## src/rtl/reg_pkg.sv

```systemverilog
// Shared definitions for the register access controller: default widths,
// register count and the issue FSM state encoding.
package reg_pkg;

   localparam int DATA_W   = 9;
   localparam int ADDR_W   = 2;
   localparam int NUM_REGS = 4;

   typedef enum logic [1:0] {
      ST_IDLE = 2'd0,
      ST_READ = 2'd1,
      ST_HOLD = 2'd2
   } state_e;

endpackage

```

## src/rtl/reg_scoreboard.sv

```systemverilog
// Pending-write scoreboard: one bit per register marks an outstanding
// writeback. Hazard compare uses only the registered mask, so a writeback
// releases dependants one cycle after it arrives.
module reg_scoreboard #(
   parameter int ADDR_W   = reg_pkg::ADDR_W,
   parameter int NUM_REGS = reg_pkg::NUM_REGS
) (
   input  logic              clk,
   input  logic              rst,
   input  logic [ADDR_W-1:0] src0,
   input  logic [ADDR_W-1:0] src1,
   input  logic [ADDR_W-1:0] dst,
   input  logic              dst_wb,
   input  logic              set_en,
   input  logic              clr_en,
   input  logic [ADDR_W-1:0] clr_addr,
   output logic              hazard
);

   logic [NUM_REGS-1:0] pending;
   logic [NUM_REGS-1:0] pending_nxt;

   // Hazard when a source is pending, or the destination is pending for a writing op
   always_comb begin
      hazard = pending[src0] | pending[src1] | (dst_wb & pending[dst]);
   end

   // Next mask: clear first, then set, so a same-edge set of one bit wins
   always_comb begin
      pending_nxt = pending;
      if (clr_en) pending_nxt[clr_addr] = 1'b0;
      if (set_en) pending_nxt[dst]      = 1'b1;
   end

   // Mask register
   always_ff @(posedge clk) begin
      if (rst) pending <= '0;
      else     pending <= pending_nxt;
   end

endmodule

```

## src/rtl/reg_access_ctrl.sv

```systemverilog
// Register access controller: accepts one issue at a time, reads both source
// operands from the register file (with bypass from a same-edge writeback),
// and presents them as a held operand bundle until the ALU takes it.
module reg_access_ctrl import reg_pkg::*; #(
   parameter int DATA_W = reg_pkg::DATA_W,
   parameter int ADDR_W = reg_pkg::ADDR_W
) (
   input  logic                     clk,
   input  logic                     rst,
   input  logic                     iss_valid,
   output logic                     iss_ready,
   input  logic [ADDR_W-1:0]        iss_src0,
   input  logic [ADDR_W-1:0]        iss_src1,
   input  logic [ADDR_W-1:0]        iss_dst,
   input  logic                     iss_wb,
   output logic                     op_valid,
   input  logic                     op_ready,
   output logic signed [DATA_W-1:0] op_data0,
   output logic signed [DATA_W-1:0] op_data1,
   output logic [ADDR_W-1:0]        op_dst,
   input  logic                     wb_valid,
   input  logic [ADDR_W-1:0]        wb_addr,
   input  logic signed [DATA_W-1:0] wb_data,
   output logic                     rf_rd_en,
   output logic [ADDR_W-1:0]        rf_rd0_addr,
   output logic [ADDR_W-1:0]        rf_rd1_addr,
   output logic                     rf_wr_en,
   output logic [ADDR_W-1:0]        rf_wr_addr,
   output logic signed [DATA_W-1:0] rf_wr_data,
   input  logic signed [DATA_W-1:0] rf_rd0_data,
   input  logic signed [DATA_W-1:0] rf_rd1_data
);

   state_e state_q, state_d;
   logic   hazard;
   logic   accept;
   logic   op_accept;

   logic                     byp0_p0;
   logic                     byp1_p0;
   logic signed [DATA_W-1:0] byp_data_p0;
   logic [ADDR_W-1:0]        dst_p0;

   reg_scoreboard #(
      .ADDR_W   (ADDR_W),
      .NUM_REGS (1 << ADDR_W)
   ) u_sb (
      .clk      (clk),
      .rst      (rst),
      .src0     (iss_src0),
      .src1     (iss_src1),
      .dst      (iss_dst),
      .dst_wb   (iss_wb),
      .set_en   (accept & iss_wb),
      .clr_en   (wb_valid),
      .clr_addr (wb_addr),
      .hazard   (hazard)
   );

   // Handshakes and register-file port drive; reset masks both RF strobes
   always_comb begin
      iss_ready   = (state_q == ST_IDLE) && !hazard;
      accept      = iss_valid && iss_ready && !rst;
      op_accept   = op_valid && op_ready;
      rf_rd_en    = accept;
      rf_rd0_addr = iss_src0;
      rf_rd1_addr = iss_src1;
      rf_wr_en    = wb_valid && !rst;
      rf_wr_addr  = wb_addr;
      rf_wr_data  = wb_data;
   end

   // FSM next state: one read cycle, then hold until the bundle is taken
   always_comb begin
      state_d = state_q;
      case (state_q)
         ST_IDLE: if (accept)    state_d = ST_READ;
         ST_READ:                state_d = ST_HOLD;
         ST_HOLD: if (op_accept) state_d = ST_IDLE;
         default:                state_d = ST_IDLE;
      endcase
   end

   // FSM state register
   always_ff @(posedge clk) begin
      if (rst) state_q <= ST_IDLE;
      else     state_q <= state_d;
   end

   // Stage p0 (accept edge): note same-edge writeback hits on either source
   always_ff @(posedge clk) begin
      if (accept) begin
         byp0_p0     <= wb_valid && (wb_addr == iss_src0);
         byp1_p0     <= wb_valid && (wb_addr == iss_src1);
         byp_data_p0 <= wb_data;
         dst_p0      <= iss_dst;
      end
   end

   // Stage p1 (read edge): capture operands, bypass overriding stale RF data
   always_ff @(posedge clk) begin
      if (rst) begin
         op_data0 <= '0;
         op_data1 <= '0;
         op_dst   <= '0;
      end else if (state_q == ST_READ) begin
         op_data0 <= byp0_p0 ? byp_data_p0 : rf_rd0_data;
         op_data1 <= byp1_p0 ? byp_data_p0 : rf_rd1_data;
         op_dst   <= dst_p0;
      end
   end

   // Bundle valid: raised with the capture, dropped when the ALU accepts
   always_ff @(posedge clk) begin
      if (rst)                       op_valid <= 1'b0;
      else if (state_q == ST_READ)   op_valid <= 1'b1;
      else if (op_accept)            op_valid <= 1'b0;
   end

endmodule

```

## config.mk

```make
export PLATFORM = asap7
export DESIGN_NAME = reg_access_ctrl
export DESIGN_NICKNAME = d
export VERILOG_FILES = /design/src/rtl/reg_pkg.sv /design/src/rtl/reg_scoreboard.sv /design/src/rtl/reg_access_ctrl.sv
export SDC_FILE = /design/constraint.sdc
export NUM_CORES = 1
export LEC_CHECK = 0
export CORE_UTILIZATION = 63
export CORNER = WC
export CTS_CLUSTER_SIZE = 20
export DETAILED_ROUTE_END_ITERATION = 6
export DONT_BUFFER_PORTS = 1
export MAX_ROUTING_LAYER = M5
export PLACE_DENSITY = 0.81
export SETUP_SLACK_MARGIN = 30.0
export SLEW_MARGIN = 20
export SYNTH_ARGS = -nofsm -noshare
export SYNTH_HDL_FRONTEND = slang
export SYNTH_HIERARCHICAL = 1
export SYNTH_MINIMUM_KEEP_SIZE = 0
export SYNTH_SLANG_ARGS = --single-unit
```

## constraint.sdc

```tcl
# times in ps, capacitances in fF
create_clock -name clk -period 1211 [get_ports clk]
set_input_delay 242.2 -clock clk [delete_from_list [all_inputs] [get_ports clk]]
set_output_delay 242.2 -clock clk [all_outputs]
set_load 2 [all_outputs]
```

Word-level counts from Yosys, hierarchy flattened:

Index checks and enable logic that the tools add are counted.
Widths: inputs -> output; s select.

* $lt $le $gt $ge: 6
* equality and inequality tests: 6
* mux-type cells: 19
* bitwise operators: 7
* reduce and logical (&&, ||, !) cells: 14

Operator list (number)
* $mux 9: 2
* $lt 2x3->1 const B: 4
* $logic_and 1x1->1: 9
* $mux 4: 2
* $mux 1: 7
* $bmux 1 s2: 3
* $pmux 2 s3: 1
* $and 4x4->4: 1
* $demux 1 s2: 2
* $eq 2x2->1: 2
* $ge 2x1->1 const B: 2
* $mux 2: 2
* $ne 2x2->1 const B: 2
* $not 4->4: 1
* $or 4x4->4: 1
* $and 1x1->1: 2
* $eq 2x1->1 const B: 1
* $eq 2x2->1 const B: 1
* $logic_not 1->1: 2
* $logic_not 2->1: 1
* $or 1x1->1: 2
* $reduce_and 2->1: 1
* $reduce_bool 2->1: 1

* register bits: 40
* word-level logic and storage cells: 62

Depth between registers and ports, before layout:

Gate-level depths: netlist of the first run.

* word-level depth: 10
* depth in mapped cells: 11

Hierarchy:

The synthesis of the first run kept the hierarchy.

By module, submodules not included
* reg_access_ctrl: times used 1, cells each 248, area each 29.422 µm², seq. area each 10.498 µm²
* reg_scoreboard: times used 1, cells each 42, area each 4.461 µm², seq. area each 1.166 µm²

Least setup slack after synthesis of the first run:

No wires, ideal clock.

* path type: in2out
* from: input port iss_dst[1]
* to: output port rf_rd_en
* arrival: 516.9 ps
* required time: 968.8 ps
* path slack: 451.9 ps
* stages on the path: 7
* path buffers: 1
* cells stage by stage: NAND2x1 > OA211x2 > OA21x2 > OR3x1 > OR4x1 > INVx3 > BUFx12f

* longest elaborated chain between the ends: 8

Ends and longest elaborated chain
* start, declared: line reg_access_ctrl.sv:14 `input logic [ADDR_W-1:0] iss_dst,`
* $bmux 1 s2: line reg_scoreboard.sv:25 `hazard = pending[src0] | pending[src1] | (dst_wb & pending[dst]);`
* $mux 1 (not written as such): line reg_scoreboard.sv:25
* $and 1x1->1: line reg_scoreboard.sv:25
* $or 1x1->1: line reg_scoreboard.sv:25
* net hazard: line reg_access_ctrl.sv:35 `logic hazard;`
* $logic_not 1->1: line reg_access_ctrl.sv:62 `iss_ready = (state_q == ST_IDLE) && !hazard;`
* $logic_and 1x1->1: line reg_access_ctrl.sv:62
* $logic_and 1x1->1 (2 in a row): line reg_access_ctrl.sv:63 `accept = iss_valid && iss_ready && !rst;`
* end, declared: line reg_access_ctrl.sv:24 `output logic rf_rd_en,`

The timed path passes the listed nets, and every way through them passes these cells. The select of a mux whose other input is x is not followed.

Final worst setup path of the first run:

Ends and elaborated chain as after synthesis.

==> results.toml, run 1 <==
[yosys]
syn-instance-count = 290
ys_types = 25
yosys_register_bits = 40
yosysSeqAreaShare_pct = 34.4
yosys.area.top_type = "DFFHQNx1"
ys_warn_count = 33
synth_area_leaders = "DFFHQNx1, OA211x2, BUFx2, INVx1, OR4x1"
synth.avg_cell_area_sq_um = 0.117
syn_nets = 331
yosys.area.top_type_share_pct = 34.4
synth_area_sq_um = 33.9

[floorplanning]
row_count = 26
dieArea_sq_um = 87.1
die_h_um = 9.33
start_util_pct = 66.2
core-area_sq_um = 51.2
num_io_pins = 80
die_w_um = 9.33

[power]
ir_worst_vdd_mv = 0.559
p_per_area_nw_per_um2 = 2610
p_leak_nw = 366
power_uw = 82.9

[setup_path]
slowest_stage = "OR4x1"
cp_num_buf_inv = 1
cpLargestDelayFamily = "simple AND/OR/NAND/NOR gates"
rrSetupSlack_ps = 636
r2r_start = "u_sb/pending[3]"
r2r_end = "u_sb/pending[0]"
crit_path_end_kind = "primary output"
start_kind = "input pin"
worstPathRequired_ps = 969
cpPeakStageDelay_ps = 91
reg2regPathDepth = 10
crit_fanout = 13
cp_cell_sequence = "NAND2x1, OA211x2, OA21x2, OR3x1, OR4x1, INVx3"
crit_type = "input pin to primary output"
cp.arrival_ps = 562

[global_routing]
grt_pass1_vias = 1947
gr-total-overflow = 0
grt_max_degree = 26
track_usage_pct = 11.0
grt_pass1_wl_um = 930

[worst_hold_path]
hold_end = "u_sb/pending[0]"
hold_path_class = "flop to flop"
min-delay-start = "u_sb/pending[0]"
worstHoldPathCells = 2

[routing]
wl_um = 592
dr.first_iter.drc_count = 38
avgRoutedWirePerCell_um = 1.98
dr_total_vias = 2120
viasPerCell = 7.09
antenna_left = 0
drt-pass1-iter-count = 3
drc = 0

[clock_tree]
cts_root_buffer = "BUFx2"
numCtsBuffers = 5
cts_hold_buf = 0
postCtsSetupBuffers = 0
htree_levels = 2
cts_tree = "done"
clk_pin_slew_ps = 60
cts_buffer_depth = 2
cts_resized = 0
clk_latency_ps = 81
numClockSinks = 40

[placement]
gp_congestion = 0.552
place_inst = 289
io_buffers = 0
dp_hpwl_um = 438
pre_cts_ws_ps = 409

[status]
outcome = "complete, no violations"

[timing]
maxSlewViolCount = 0
slew_headroom_pct = 25.3
period_needed_ps = 804
fin_hold_ws_ps = 94.4
rsz0062_at_grt = "no"
finalSetupViolCount = 0
fin_crit_sh_pct = 66.4
skew_ps = 7.93
setup-tns-final_ps = 0
hold_viol = 0
fmax_mhz = 1240
worst_pin_slew_ps = 239
setup_ws_ps = 407

[run]
maxCapViolations = 0

[cells_and_area]
final_cells = 299
fin_nets = 287
area_growth_pct = -6.15
drive_gt1_share_pct = 32.0
antennaDiodeCount = 0
[state kept, by name (all words and copies together) (netlist names), 2 cells and up]
signal / cells
op_data1: 9
op_data0: 9
state_q: 2
dst_p0: 2
byp_data_p0: 9
op_dst: 2
u_sb/pending: 4
[through the flow]
stage,area [sq um],utilization (%)
final,31.8,62.1
after global routing,31.8,62.1
after CTS,31.6,61.7
after detailed placement,30.5,59.6
after global placement,30.5,59.6
after floorplan,33.9,-
[metal layers]
| metal | global-route usage, % | vias up | wire (um) |
|---|---|---|---|
| M7 | - | - | 0 |
| M6 | - | 0 | 0 |
| M5 | 3.92 | 0 | 44 |
| M4 | 3.28 | 53 | 55 |
| M3 | 15.2 | 142 | 258 |
| M2 | 18.9 | 1082 | 234 |
| M1 | - | 843 | - |
[Yosys cell counts]
cell type / n
OAI22x1: 2
BUFx3: 18
INVx2: 1
OA211x2: 23
AOI21x1: 2
BUFx12f: 3
AND2x2: 22
AO21x1: 4
BUFx6f: 3
INVx3: 1
OR4x1: 19
NAND2x2: 1
AND3x1: 1
OR3x1: 5
AO22x1: 5
XNOR2x2: 4
DFFHQNx1: 40
NAND2x1: 3
AND4x1: 3
OA21x2: 16
INVx1: 50
NOR2x1: 22
BUFx2: 30
AO32x1: 1
OR5x1: 11
[cell families after synthesis]
family          share of synthesized area, %
xor+xnor                                1.89
compound gates                          17.6
buf+inv                                 21.6
flops                                   34.4
simple gates                            24.5
[how the worst max path moves through the flow]
stage / startpoint / end / slack (ps) / depth (start not counted)
finish: iss_dst[1] / rf_rd_en / 407 / 6
global route: iss_dst[1] / rf_rd_en / 398 / 6
CTS: iss_dst[1] / rf_rd_en / 409 / 6
detailed placement: iss_dst[1] / rf_rd_en / 409 / 6
global placement: iss_dst[1] / rf_rd_en / 417 / 6
floorplan: iss_dst[1] / rf_rd_en / 452 / 7
[power by group]
part	switching [mW]	leakage [nW]	internal (mW)
combinational	0.00827	233	0.00952
clock	0.0105	19.9	0.0128
sequential	0.00405	113	0.0375
[cells in the final DEF, fill, tap and decap left out, types with 2 or more instances in the layout]
cell / netlist / routed
AO22x1: 5 / 5
NAND2x1: 3 / 3
AOI21x1: 2 / 2
BUFx2: 30 / 6
OAI22x1: 2 / 2
OR5x1: 11 / 11
OR3x1: 5 / 5
INVx3: 1 / 2
OA211x2: 23 / 23
DFFHQNx1: 40 / 40
AND4x1: 3 / 3
OR4x1: 19 / 19
AO21x1: 4 / 4
XNOR2x2: 4 / 4
NOR2x1: 22 / 22
OA21x2: 16 / 16
AND2x2: 22 / 22
INVx1: 50 / 50
[worst min-delay path: stages (launching register included)]
cell	delay, ps
DFFHQNx1	85
AO21x1	28
AOI21x1	13
[area by class of cell]
cell class                      instances  area, sq um
Fill cell                             298         19.4
Multi-Input combinational cell        144         14.9
Sequential cell                        40         11.7
Inverter                               52         2.32
Tap cell                               52         1.52
Clock buffer                            7         1.01
Timing Repair Buffer                    3        0.306
Clock inverter                          1       0.0729
(Power assumes the default switching activity.)
==> run 2, diff against run 1 <==
clock period = 774 ps   (was 1211 ps; I/O delays follow)
==> run 2 against run 1 <==
Net effect: via count is 0.80% higher; setup slack lost 300 ps; core utilization fell by 0.46 points; largest cell class unchanged; power increased by 55%; clock power increased by 55%; largest power group unchanged; critical path depth stayed put; critical path type is now flop to primary output; register-to-register slack worse by 430 ps; sequential power is 58% higher; count of clock-buffer cells in the layout unchanged; clock skew up 0.46 ps.
==> results.toml, run 2 (synthesis gave the netlist of run 1 again) <==
[clock_tree]
numCtsBuffers = 5
cts_buffer_depth = 2
clk_latency_ps = 81
clk_pin_slew_ps = 56
numClockSinks = 40
cts_root_buffer = "BUFx2"
cts_hold_buf = 0
postCtsSetupBuffers = 0
cts_tree = "done"
cts_resized = 0
htree_levels = 2

[global_routing]
grt_pass1_wl_um = 896
gr-total-overflow = 0
grt_max_degree = 26
grt_pass1_vias = 1924
track_usage_pct = 10.6

[floorplanning]
core-area_sq_um = 51.2
row_count = 26
die_h_um = 9.33
start_util_pct = 66.2
die_w_um = 9.33
num_io_pins = 80
dieArea_sq_um = 87.1

[power]
pwr-share-seq_pct = 51.1
ir_worst_vdd_mv = 1.47
p_per_area_nw_per_um2 = 4080
p_sw_uw = 35.2
internal-power_uw = 93.1
p_leak_nw = 360
p_sw_share_pct = 27.4
pwr-share-comb_pct = 20.9
clkPwrFrac_pct = 28.1

[routing]
drc = 0
wl_m2_um = 230
viasPerCell = 7.20
drt-pass1-iter-count = 3
avgRoutedWirePerCell_um = 1.96
antenna_left = 0
dr_total_vias = 2137
dr.first_iter.drc_count = 47
wl_um = 581
m4_length_um = 57
route.m3.wl_um = 245

[placement]
gp_congestion = 0.577
pre_cts_ws_ps = 151
place_inst = 289
io_buffers = 0
post_dp_cell_area_sq_um = 30.5
dp_hpwl_um = 432

[timing]
rsz0062_at_grt = "no"
setup_ws_ps = 108
period_needed_ps = 666
fmax_mhz = 1500
fin_crit_sh_pct = 86.0
finalSetupViolCount = 0
worst_pin_slew_ps = 235
hold_viol = 0
skew_ps = 8.39
maxSlewViolCount = 0
setup-tns-final_ps = 0
slew_headroom_pct = 26.4

[cells_and_area]
final_cell_mix = "INVx1, DFFHQNx1, OA211x2"
area_growth_pct = -6.84
top_regs = "byp_data_p0: 9 flops, op_data0: 9 flops, op_data1: 9 flops"
postLayoutCoreUtil_pct = 61.7
layout.filler_cells = 302
antennaDiodeCount = 0
layout.cells.most_common = "INVx1"
final_cells = 297
fin_nets = 285
design_area_sq_um = 31.6
drive_gt1_share_pct = 31.4

[setup_path]
crit_type = "flop to primary output"
crit_fanout = 13
rrSetupSlack_ps = 205
worstPathRequired_ps = 619
crit_path_end_kind = "primary output"
start_kind = "flop"
cp.arrival_ps = 511

[status]
outcome = "complete, no violations"

[worst_hold_path]
hold_path_class = "input pin to flop"

[run]
maxCapViolations = 0
## run 2: worst max-delay path: stages (launching register included)
cell and delay [ps]:
DFFHQNx1 102, NAND2x1 19, OA211x2 53, OA21x2 37, OR3x1 83, OR4x1 90
INVx3 44
## run 2: power groups by stage
stage | Sequential, mW | Clock [mW] | Combinational, mW
4_1_cts | 0.0658 | 0.0366 | 0.0269
3_3_place_gp | 0.0680 | 0 | 0.0265
2_1_floorplan | 0.0649 | 0 | 0.0350
6_report | 0.0657 | 0.0361 | 0.0269
5_1_grt | 0.0664 | 0.0378 | 0.0282
3_5_place_dp | 0.0679 | 0 | 0.0268
## run 2: final cells by class
| cell class | count | area (sq um) | share of cell area (%) |
|---|---|---|---|
| flip-flops and latches | 40 | 11.7 | 37.0 |
| well taps | 52 | 1.52 | 4.80 |
| clock inverters | 1 | 0.0729 | 0.231 |
| clock buffers | 7 | 1.01 | 3.19 |
| inverters | 52 | 2.32 | 7.34 |
| repair buffers | 1 | 0.0729 | 0.231 |
| multi-input cells | 144 | 14.9 | 47.3 |
## run 2: path summary, 6_finish.rpt
kind / start / endpoint / depth (start not counted)
max: u_sb/pending[3] / rf_rd_en / 6
min: rst / u_sb/pending[0] / 1
max reg2reg: u_sb/pending[3] / u_sb/pending[2] / 10
min reg2reg: u_sb/pending[0] / u_sb/pending[0] / 2
## run 2: through the flow
step,power (mW),hold WS (ps)
finish,0.129,50.8
global route,0.132,44.9
CTS,0.129,48.0
detailed placement,0.0948,96.5
global placement,0.0945,96.8
floorplan,0.100,93.3
## run 2: per-layer routing
metal | vias up | track usage [%] | part of all wire (%)
M3 | 149 | 14.4 | 42
M4 | 57 | 2.86 | 9.8
M1 | 839 | - | -
M5 | 0 | 4.85 | 8.1
M2 | 1092 | 18.2 | 40
M7 | - | - | 0
M6 | 0 | - | 0
==> run 3, diff against run 2 <==
CORE_UTILIZATION = 60   (was 63)
PLACE_DENSITY = 0.78   (was 0.81)
==> run 3 against run 2 <==
Net effect: power decreased by 8.3%; count of clock-buffer cells in the layout is 1 lower; critical endpoint unchanged; highest routed layer unchanged; maximum frequency rose by 0.56%; clock power is 31% lower; critical path depth unchanged; largest power group unchanged.
==> results.toml, run 3 (synthesis gave the netlist of run 1 again) <==
[status]
outcome = "complete, no violations"

[clock_tree]
cts_tree = "done"
cts_root_buffer = "BUFx2"
cts_buffer_depth = 2
clk_latency_ps = 81
htree_levels = 2
cts_resized = 0
numClockSinks = 40
numCtsBuffers = 5
clk_pin_slew_ps = 59
cts_hold_buf = 0
postCtsSetupBuffers = 0

[floorplanning]
row_count = 27
start_util_pct = 62.4
die_h_um = 9.51
die_w_um = 9.51
core-area_sq_um = 54.3
dieArea_sq_um = 90.5
num_io_pins = 80

[setup_path]
cp_num_buf_inv = 1
rrSetupSlack_ps = 208
r2r_end = "u_sb/pending[0]"
crit_type = "flop to primary output"
cpLargestDelayFamily = "simple AND/OR/NAND/NOR gates"
cp_cell_sequence = "NAND2x1, OA211x2, OA21x2, OR3x1, OR4x1, INVx3"
cp.arrival_ps = 507
startpoint = "u_sb/pending[3]"
crit_path_end_kind = "primary output"
crit_fanout = 13
cp.depth = 6
start_kind = "flop"
slowest_stage = "DFFHQNx1"
cp-endpoint = "rf_rd_en"
reg2regPathDepth = 10
cpPeakStageDelay_ps = 102
r2r_start = "u_sb/pending[3]"
worstPathRequired_ps = 619

[power]
clkPwrFrac_pct = 21.0
pwr-share-comb_pct = 23.7
internal-power_uw = 81.6
p_sw_share_pct = 30.5
ir_worst_vdd_mv = 0.981
pwr-share-seq_pct = 55.2
p_per_area_nw_per_um2 = 3750
p_leak_nw = 355
power_uw = 118
p_sw_uw = 36.0

[timing]
fin_crit_sh_pct = 85.6
setup-tns-final_ps = 0
finalSetupViolCount = 0
worst_pin_slew_ps = 237
slew_headroom_pct = 26.0
period_needed_ps = 662
fmax_mhz = 1510
skew_ps = 7.80
rsz0062_at_grt = "no"
hold_viol = 0
maxSlewViolCount = 0

[routing]
route.m3.wl_um = 255
viasPerCell = 6.95
avgRoutedWirePerCell_um = 1.96
drc = 0
m4_length_um = 66
drt-pass1-iter-count = 4
wl_um = 592
wl_m2_um = 224
antenna_left = 0
dr_total_vias = 2098
dr.first_iter.drc_count = 28

[run]
maxCapViolations = 0

[placement]
gp_congestion = 0.563
dp_hpwl_um = 444
io_buffers = 0

[global_routing]
grt_pass1_wl_um = 917
grt_pass1_vias = 1968
gr-total-overflow = 0
track_usage_pct = 10.7
grt_max_degree = 26

[worst_hold_path]
hold_path_class = "input pin to flop"

[cells_and_area]
layout.filler_cells = 324
drive_gt1_share_pct = 32.3
antennaDiodeCount = 0
postLayoutCoreUtil_pct = 57.9
top_regs = "byp_data_p0: 9 flops, op_data0: 9 flops, op_data1: 9 flops"
fin_nets = 288
layout.cells.most_common = "INVx1"
final_cell_mix = "INVx1, DFFHQNx1, OA211x2"
area_growth_pct = -7.10
## run 3: cell types whose count changed in the layout (fill, tap and decap cells not counted)
cell	delta
BUFx24	-1
INVx5	+1
BUFx3	+1
BUFx10	-1
BUFx4f	+2
BUFx2	+1
## run 3: worst register-to-register path, stage delays in order, from the launching register on
cell and delay (ps):
DFFHQNx1 102, NAND2x1 18, OA211x2 52, OA21x2 37
OR3x1 82, OR4x1 89, INVx3 43, AND2x2 46
INVx1 17, OR3x1 47, AOI21x1 18
## run 3: how the worst min path moves through the flow
stage | start | to | cells after the start
after global placement | u_sb/pending[0] | u_sb/pending[0] | 2
after CTS | rst | u_sb/pending[0] | 1
after detailed placement | u_sb/pending[0] | u_sb/pending[0] | 2
after global routing | rst | u_sb/pending[0] | 1
final | rst | u_sb/pending[0] | 1
after floorplan | u_sb/pending[0] | u_sb/pending[0] | 2
## run 3: layout make-up
class                      count  area (sq um)  area share, %
clock buffer                   6         0.481           1.53
clock inverter                 2         0.175          0.556
multi-input combinational    144          14.9           47.4
timing repair buffer           4         0.350           1.11
tap                           54          1.57           5.00
inverter                      52          2.32           7.36
sequential                    40          11.7           37.1
## run 3: power groups by stage
| stage | registers (mW) | logic (mW) | clock network [mW] |
|---|---|---|---|
| finish | 0.0652 | 0.0280 | 0.0248 |
| global route | 0.0657 | 0.0296 | 0.0264 |
| CTS | 0.0660 | 0.0270 | 0.0250 |
| detailed placement | 0.0681 | 0.0269 | 0 |
| global placement | 0.0680 | 0.0266 | 0 |
| floorplan | 0.0649 | 0.0350 | 0 |
## run 3: per-stage QoR
step | hold slack, ps | cells | area [sq um] | setup slack, ps
after floorplan | 93.3 | 290 | 33.9 | 190
after global placement | 96.8 | 292 | 30.6 | 155
after detailed placement | 96.0 | 292 | 30.6 | 151
after CTS | 48.0 | 300 | 31.3 | 110
after global routing | 43.0 | 302 | 31.5 | 89.4
final | 48.9 | 302 | 31.5 | 112
## run 3: per-layer routing
metal | track usage (%) | share of wire (%) | vias up
M7 | - | 0 | -
M6 | - | 0 | 0
M3 | 15.1 | 43 | 148
M4 | 3.45 | 11 | 58
M2 | 17.8 | 38 | 1047
M1 | - | - | 845
M5 | 4.13 | 7.6 | 0
